==> src/rtl/tmds_symbol_decoder.sv <==
// tmds_symbol_decoder: TMDS 10b->8b decode with control-token word alignment, bit-slip search and lock tracking
module tmds_symbol_decoder #(
    parameter int LOCK_RUN = 16,
    parameter int SEARCH_WIN = 2048,
    parameter int GAP_MAX = 4096
) (
    input  logic       clk_in,
    input  logic       rst_in,
    input  logic       sym_valid,
    input  logic [9:0] sym_in,
    output logic       out_valid,
    output logic [7:0] data_out,
    output logic [1:0] ctrl_out,
    output logic       de_out,
    output logic       locked,
    output logic       bitslip
);
    localparam int SLIP_LEN = 16;
    localparam int RW = $clog2(LOCK_RUN + 1);
    localparam int WW = $clog2(SEARCH_WIN + 1);
    localparam int GW = $clog2(GAP_MAX + 1);
    localparam int SW = $clog2(SLIP_LEN + 1);
    localparam logic [9:0] T00 = 10'b1101010100;
    localparam logic [9:0] T01 = 10'b0010101011;
    localparam logic [9:0] T10 = 10'b0101010100;
    localparam logic [9:0] T11 = 10'b1010101011;

    typedef enum logic [1:0] {SEARCH, SLIP_WAIT, LOCKED} state_t;

    state_t state, state_nxt;
    logic [RW-1:0] run, run_nxt;
    logic [WW-1:0] win, win_nxt;
    logic [GW-1:0] gap, gap_nxt;
    logic [SW-1:0] slip, slip_nxt;
    logic slip_req, is_tok, take;
    logic [1:0] tok_val;
    logic [7:0] q, x, dec;

    assign is_tok = (sym_in == T00) || (sym_in == T01) || (sym_in == T10) || (sym_in == T11);
    assign tok_val = {(sym_in == T10) || (sym_in == T11), (sym_in == T01) || (sym_in == T11)};
    assign q = sym_in[9] ? ~sym_in[7:0] : sym_in[7:0];
    assign x = q ^ {q[6:0], 1'b0};
    assign dec = {sym_in[8] ? x[7:1] : ~x[7:1], q[0]};
    assign take = sym_valid && (state == LOCKED);
    assign locked = (state == LOCKED);

    always_comb begin
        state_nxt = state;
        run_nxt = run;
        win_nxt = win;
        gap_nxt = gap;
        slip_nxt = slip;
        slip_req = 1'b0;
        if (sym_valid) begin
            case (state)
                SEARCH: begin
                    run_nxt = !is_tok ? '0 : (run == RW'(LOCK_RUN)) ? run : run + RW'(1);
                    win_nxt = (win == WW'(SEARCH_WIN)) ? win : win + WW'(1);
                    if (is_tok && run >= RW'(LOCK_RUN - 1)) begin
                        state_nxt = LOCKED;
                        run_nxt = '0;
                        win_nxt = '0;
                    end else if (win >= WW'(SEARCH_WIN - 1)) begin
                        state_nxt = SLIP_WAIT;
                        slip_req = 1'b1;
                        run_nxt = '0;
                        win_nxt = '0;
                    end
                end
                SLIP_WAIT: begin
                    state_nxt = (slip >= SW'(SLIP_LEN - 1)) ? SEARCH : SLIP_WAIT;
                    slip_nxt = (slip >= SW'(SLIP_LEN - 1)) ? '0 : slip + SW'(1);
                end
                LOCKED: begin
                    state_nxt = (!is_tok && gap >= GW'(GAP_MAX - 1)) ? SEARCH : LOCKED;
                    gap_nxt = (is_tok || gap >= GW'(GAP_MAX - 1)) ? '0 : gap + GW'(1);
                end
                default: state_nxt = SEARCH;
            endcase
        end
    end

    always_ff @(posedge clk_in or negedge rst_in) begin
        if (!rst_in) begin
            state <= SEARCH;
            run <= '0;
            win <= '0;
            gap <= '0;
            slip <= '0;
            out_valid <= 1'b0;
            data_out <= '0;
            ctrl_out <= '0;
            de_out <= 1'b0;
            bitslip <= 1'b0;
        end else begin
            state <= state_nxt;
            run <= run_nxt;
            win <= win_nxt;
            gap <= gap_nxt;
            slip <= slip_nxt;
            out_valid <= take;
            bitslip <= slip_req;
            if (take) begin
                de_out <= !is_tok;
                data_out <= is_tok ? data_out : dec;
                ctrl_out <= is_tok ? tok_val : ctrl_out;
            end
        end
    end
endmodule

==> config.mk <==
export PLATFORM = asap7
export DESIGN_NAME = tmds_symbol_decoder
export DESIGN_NICKNAME = d
export VERILOG_FILES = /design/src/rtl/tmds_symbol_decoder.sv
export SDC_FILE = /design/constraint.sdc
export NUM_CORES = 1
export LEC_CHECK = 0
export BUFFER_PORTS_ARGS = -buffer_cell BUFx4_ASAP7_75t_R
export CAP_MARGIN = 20
export CORE_MARGIN = 1.2
export CORE_UTILIZATION = 28
export CORNER = BC
export CTS_BUF_LIST = BUFx8_ASAP7_75t_R
export DETAILED_ROUTE_END_ITERATION = 10
export PLACE_DENSITY = 0.47
export SYNTH_ARGS = -nofsm -noshare
export SYNTH_HDL_FRONTEND = slang
export SYNTH_SLANG_ARGS = --single-unit
==> constraint.sdc <==
# times in ps, capacitances in fF
create_clock -name clk_in -period 265 [get_ports clk_in]
set_input_delay 53 -clock clk_in [delete_from_list [all_inputs] [get_ports clk_in]]
set_output_delay 53 -clock clk_in [all_outputs]
set_load 2 [all_outputs]
==> impl_metrics.yaml, run 1 <==
placed_design:
  portBuffers: 26
  final_weighted_congestion_of_routability_driven_global_placement: 0.513
  hpwl_um: 508
sta:
  rsz_0062_raised_after_global_routing: "false"
  final.setup.tns_ps: 0
  finalWorstPathRequiredPeriod_ps: 219
  final_min_period_over_clock_period: 0.825
  skew_ps: 2.26
  worst-slew-pin-transition_ps: 91.9
  max_freq_mhz: 4570
  max-slew-margin-rel: 0.713
  setup_viol: 0
  finalHoldViolCount: 0
  slew_violations: 0
route:
  post-route-drc-count: 0
  num_vias: 2434
  dr.first_iter.drc_count: 19
  drt-vias-per-instance: 6.04
  antenna_violating_nets_post_route: 0
  wirelength_m2_um: 293
  m3_wirelength_um: 338
  wirelength_um: 691
  routed-wl-m4_um: 32
  dr.pass1.iters: 2
  wl_per_cell_um: 1.71
logic_synthesis:
  post-synth-top-area-cell: "DFFASRHQNx1_ASAP7_75t_R"
  synth_top_cells_by_area: "DFFASRHQNx1_ASAP7_75t_R 46%, XOR2x2_ASAP7_75t_R 6.3%, XNOR2x2_ASAP7_75t_R 5.1%"
  synthDistinctLibCells: 33
  synth-seq-cells: 46
  post_synth_most_frequent_cells: "46 x DFFASRHQNx1_ASAP7_75t_R, 27 x INVx1_ASAP7_75t_R, 15 x AND2x2_ASAP7_75t_R, 15 x OR3x1_ASAP7_75t_R, 15 x XOR2x2_ASAP7_75t_R"
  post_synth_inst_count: 250
  yosys_synthesis_warning_count: 1
  post_synth_instance_area_um2: 37.9
  post_synthesis_sequential_area_ratio: 0.460
  average_cell_area_after_synthesis_um2: 0.152
  yosys_most_used_dff: "DFFASRHQNx1_ASAP7_75t_R"
  yosysMostFrequentCell: "DFFASRHQNx1_ASAP7_75t_R"
  synth-async-reset-ratio: 1.00
  synth_top_area_share: 0.460
cts:
  hold_buffers: 0
  cts_tree: "done"
  tritoncts.num_buffers: 5
  clock_sink_count: 46
  cts.repair_timing.setup_buffer_count: 0
  cts_buffer_depth: 2
  insertion_delay_to_the_later_sink_of_the_worst_skew_pair_ps: 37
  clk_root_buf: "BUFx8_ASAP7_75t_R"
  cts-resized-gates: 0
  htree_levels: 2
  cts.clk_slew.worst_paths_ps: 14
floorplanning:
  core_area_um2: 131
  initial_utilization: 0.289
  die-area_um2: 197
  chipWidth_um: 14.0
  pin_count: 27
  die-height_um: 14.0
  row_count: 42
run:
  maximum_capacitance_violations: 0
global_route:
  first_pass_grt_wire_length_um: 1130
  first_global_vias: 2304
  grt_max_degree: 47
  track_usage: 0.0450
  grt-ovfl-total: 0
setup_path:
  worstSetupStartpointType: "flip-flop"
  critPathCaptureType: "flip-flop"
  critPathMostFrequentCell: "OR4x1_ASAP7_75t_R"
  critical_setup_path_class: "reg2reg"
  critical-path-max-stage-delay_ps: 52
  cp_data_required_time_ps: 289
  path_cells: "OR3x1 > OR4x1 > OR4x1 > XOR2x2 > AND2x2"
  worstPathArrival_ps: 243
  dominant_delay_contributor_by_cell_family_on_the_critical_path: "simple AND/OR/NAND/NOR gates"
  crit_slowest_cell: "DFFASRHQNx1_ASAP7_75t_R"
  crit_path_max_fanout: 9
  worst-path-buf-inv: 0
power:
  max-vdd-ir-drop_mv: 4.84
  power_leakage_nw: 24.4
  fin_total_pwr_mw: 0.759
  power.density_cell_area_mw_per_mm2: 16800
layout:
  syn_to_final_growth_pct: 19.3
  fin_nets: 332
  num_antenna_cells: 0
  drive_above_1_share: 0.348
run_status:
  status: "finished clean"
min_path:
  worst_hold_path_type: "in2async"
[final cells by class]
cell class,instances,area (um^2)
Sequential cell,46,17.4
Inverter,27,1.18
Timing Repair Buffer,29,2.92
Clock buffer,6,1.05
Tap cell,84,2.45
Fill cell,647,85.8
Clock inverter,1,0.0729
Multi-Input combinational cell,164,18.1
Tie cell,46,2.01
[logic make-up (layout without fill, tap and decap cells)]
family | Yosys count | in the layout | synth area share
AND/OR/NAND/NOR | 99 | 99 | 0.250
flip-flops | 46 | 46 | 0.460
buffers and inverters | 39 | 63 | 0.0616
AO/OA/AOI/OAI | 38 | 38 | 0.113
XOR/XNOR | 27 | 27 | 0.114
other | 1 | 46 | 0.00115
[routing by layer]
metal / vias up / global-route usage / part of all wire
M7: - / 0 / 0
M6: 0 / 0 / 0
M5: 0 / 0.0180 / 0.038
M4: 17 / 0.0109 / 0.046
M3: 63 / 0.0904 / 0.49
M2: 1422 / 0.100 / 0.42
M1: 932 / - / -
[through the flow]
stage	cells	instance area, um^2	utilization	setup slack (ps)	hold WS, ps
floorplan	295	39.9	-	38.3	36.1
CTS	403	45.2	0.345	43.9	30.3
detailed placement	396	44.1	0.336	35.0	47.9
global route	403	45.2	0.345	40.0	30.2
finish	403	45.2	0.345	46.2	27.7
global placement	396	44.1	0.336	37.0	48.4
[path summary, 6_finish.rpt]
kind                            startpoint  depth (start not counted)  slack, ps           to
worst max-delay path                gap[0]                          5         46      gap[10]
max in group asynchronous           rst_in                          1        213       win[6]
worst min-delay path                rst_in                          1         28       de_out
worst min register to register      de_out                          2         48       de_out
worst max register to register      gap[0]                          5         46      gap[10]
min in group clk_in              sym_in[9]                          2         39  ctrl_out[1]
[power by group]
group / leakage (nW) / internal, mW / switching [mW]
combinational: 18.1 / 0.131 / 0.0867
sequential: 5.37 / 0.295 / 0.0553
clock: 0.962 / 0.105 / 0.0874
total: 24.4 / 0.530 / 0.229
[flip-flops by register name (all words and copies together) (netlist names)]
register,cells
state,2
bitslip,1
gap,12
out_valid,1
slip,4
run,4
data_out,8
de_out,1
ctrl_out,2
win,11
[cells in the final DEF (no fill, tap or decap)]
cell type,count
AND4x2_ASAP7_75t_R,1
AND5x2_ASAP7_75t_R,1
OR5x1_ASAP7_75t_R,5
BUFx3_ASAP7_75t_R,3
TIEHIx1_ASAP7_75t_R,46
OA211x2_ASAP7_75t_R,4
AO32x1_ASAP7_75t_R,1
NOR3x1_ASAP7_75t_R,1
OR4x2_ASAP7_75t_R,1
OR2x2_ASAP7_75t_R,9
NAND3x1_ASAP7_75t_R,1
INVx1_ASAP7_75t_R,27
AND2x2_ASAP7_75t_R,15
OAI21x1_ASAP7_75t_R,10
AND3x1_ASAP7_75t_R,13
XOR2x2_ASAP7_75t_R,15
INVx3_ASAP7_75t_R,1
AO31x2_ASAP7_75t_R,1
DFFASRHQNx1_ASAP7_75t_R,46
AND4x1_ASAP7_75t_R,1
OR4x1_ASAP7_75t_R,12
BUFx4_ASAP7_75t_R,26
OA21x2_ASAP7_75t_R,10
OA33x2_ASAP7_75t_R,1
OR3x2_ASAP7_75t_R,4
AO21x1_ASAP7_75t_R,6
AO22x1_ASAP7_75t_R,1
NAND2x1_ASAP7_75t_R,14
OR3x1_ASAP7_75t_R,15
XNOR2x2_ASAP7_75t_R,12
AND3x2_ASAP7_75t_R,1
NOR2x1_ASAP7_75t_R,5
AOI21x1_ASAP7_75t_R,4
BUFx8_ASAP7_75t_R,6
(Power assumes the default switching activity.)
==> run 2: changes to the inputs <==
--- a/config.mk
+++ b/config.mk
@@ -12,7 +12,7 @@
 export CORNER = BC
 export CTS_BUF_LIST = BUFx8_ASAP7_75t_R
 export DETAILED_ROUTE_END_ITERATION = 10
-export PLACE_DENSITY = 0.47
+export PLACE_DENSITY = 0.48
 export SYNTH_ARGS = -nofsm -noshare
 export SYNTH_HDL_FRONTEND = slang
 export SYNTH_SLANG_ARGS = --single-unit
==> constraint.sdc (replaced) <==
# times in ps, capacitances in fF
create_clock -name clk_in -period 180 [get_ports clk_in]
set_input_delay 36 -clock clk_in [delete_from_list [all_inputs] [get_ports clk_in]]
set_output_delay 36 -clock clk_in [all_outputs]
set_load 2 [all_outputs]
==> impl_metrics.yaml, run 2 (synthesized netlist as in run 1, its figures left out) <==
run_status:
  status: "finished, violations left"
  violations_in_the_final_reports: "negative setup slack"
sta:
  finalHoldViolCount: 0
  slew_violations: 0
  final_min_period_over_clock_period: 1.06
  max-slew-margin-rel: 0.703
  skew_ps: 2.06
  setup_viol: 12
  rsz_0062_raised_after_global_routing: "true"
  finalHoldWorstSlack_ps: 10.9
  worst_slack_ps: -11.5
  worst-slew-pin-transition_ps: 95.0
  finalWorstPathRequiredPeriod_ps: 191
  max_freq_mhz: 5220
global_route:
  first_pass_grt_wire_length_um: 1240
  track_usage: 0.0485
  grt_max_degree: 47
  first_global_vias: 2615
  grt-ovfl-total: 0
route:
  num_vias: 2734
  post-route-drc-count: 0
  dr.first_iter.drc_count: 33
  dr.pass1.iters: 3
  wirelength_um: 742
  antenna_violating_nets_post_route: 0
  wl_per_cell_um: 1.56
  drt-vias-per-instance: 5.73
placed_design:
  placed_cells: 453
  hpwl_um: 526
  final_weighted_congestion_of_routability_driven_global_placement: 0.516
  portBuffers: 26
power:
  power_leakage_nw: 34.2
  power.density_cell_area_mw_per_mm2: 23400
  max-vdd-ir-drop_mv: 6.00
layout:
  layout_top_registers: "gap: 12 flops, win: 11 flops, data_out: 8 flops"
  fin_nets: 406
  layout_common_cells: "59 x BUFx3_ASAP7_75t_R, 46 x DFFASRHQNx1_ASAP7_75t_R, 46 x TIEHIx1_ASAP7_75t_R"
  largest-register: "gap"
  layout.filler_cells: 679
  finalNonFillerCells: 477
  num_antenna_cells: 0
  mostFrequentLayoutCell: "BUFx3_ASAP7_75t_R"
  largest_reg_flops: 12
  multi_input_comb_area_um2: 18.7
  drive_above_1_share: 0.481
  syn_to_final_growth_pct: 40.1
  register_area_um2: 17.4
cts:
  cts_buffer_depth: 2
  insertion_delay_to_the_later_sink_of_the_worst_skew_pair_ps: 37
  cts.clk_slew.worst_paths_ps: 13
  htree_levels: 2
  cts_tree: "done"
  clock_sink_count: 46
  clk_root_buf: "BUFx8_ASAP7_75t_R"
  tritoncts.num_buffers: 5
run:
  maximum_capacitance_violations: 0
setup_path:
  worstReg2RegStart: "gap[1]"
  timing.rr.end: "gap[11]"
  worstSetupStartpointType: "flip-flop"
  regToRegSetupSlack_ps: -11
  critical_setup_path_class: "reg2reg"
  critPathCaptureType: "flip-flop"
  worstPathArrival_ps: 216
  reg2regPathDepth: 6
  cp_data_required_time_ps: 204
  crit_path_max_fanout: 6
floorplanning:
  die-area_um2: 197
  row_count: 42
  pin_count: 27
  initial_utilization: 0.289
  chipWidth_um: 14.0
  die-height_um: 14.0
  core_area_um2: 131
min_path:
  worst_hold_path_type: "in2async"
run 2: how the worst max path moves through the flow:
stage | from | endpoint | slack, ps | depth (start not counted)
final | gap[1] | gap[11] | -11 | 6
after global routing | gap[1] | gap[11] | -18 | 6
after CTS | gap[1] | gap[10] | -12 | 5
after detailed placement | gap[1] | gap[10] | -22 | 5
after global placement | gap[0] | gap[10] | -19 | 5
after floorplan | gap[0] | gap[10] | -22 | 6
run 2: timing repair:
action,in CTS,in global routing
setup buffers,10,6
gates resized for setup,14,5
endpoints found under the setup margin,26,38
pin swaps,12,17
gates cloned,1,1
hold buffers,0,0
run 2: power by group:
part | internal, mW | total [mW] | switching, mW
Sequential | 0.434 | 0.488 | 0.0547
Clock | 0.154 | 0.284 | 0.130
Combinational | 0.287 | 0.471 | 0.183
run 2: critical path: stages, from the launching register on:
cell and delay [ps]:
DFFASRHQNx1_ASAP7_75t_R 44, OR3x1_ASAP7_75t_R 25, OR4x2_ASAP7_75t_R 37, OR4x1_ASAP7_75t_R 32, BUFx3_ASAP7_75t_R 16, OAI21x1_ASAP7_75t_R 8, AND2x2_ASAP7_75t_R 16
run 2: metal layers:
layer  vias to the layer above  wire, um  track usage
M3                          75       368       0.0954
M1                        1084         -            -
M6                           0         0            0
M5                           0        29       0.0176
M2                        1548       312        0.110
M7                           -         0            0
M4                          27        31       0.0136
run 2: layout make-up:
type / instances / share of cell area
sequential: 46 / 0.328
timing repair buffer: 101 / 0.191
tie: 46 / 0.0379
clock inverter: 1 / 0.00137
tap: 84 / 0.0461
clock buffer: 6 / 0.0198
inverter: 27 / 0.0233
multi-input combinational: 166 / 0.352
run 2: metrics by stage:
step                      instance area [um^2]  worst slack (ps)  TNS [ps]   util  total power [mW]
after global routing                      53.1             -18.2      -156  0.405              1.29
after CTS                                 52.1             -11.7     -66.1  0.398              1.24
after detailed placement                  49.5             -21.7      -543  0.378             0.951
after floorplan                           40.3             -21.9      -244      -             0.792
final                                     53.1             -11.5     -66.4  0.405              1.24
after global placement                    49.5             -19.1      -501  0.378             0.948
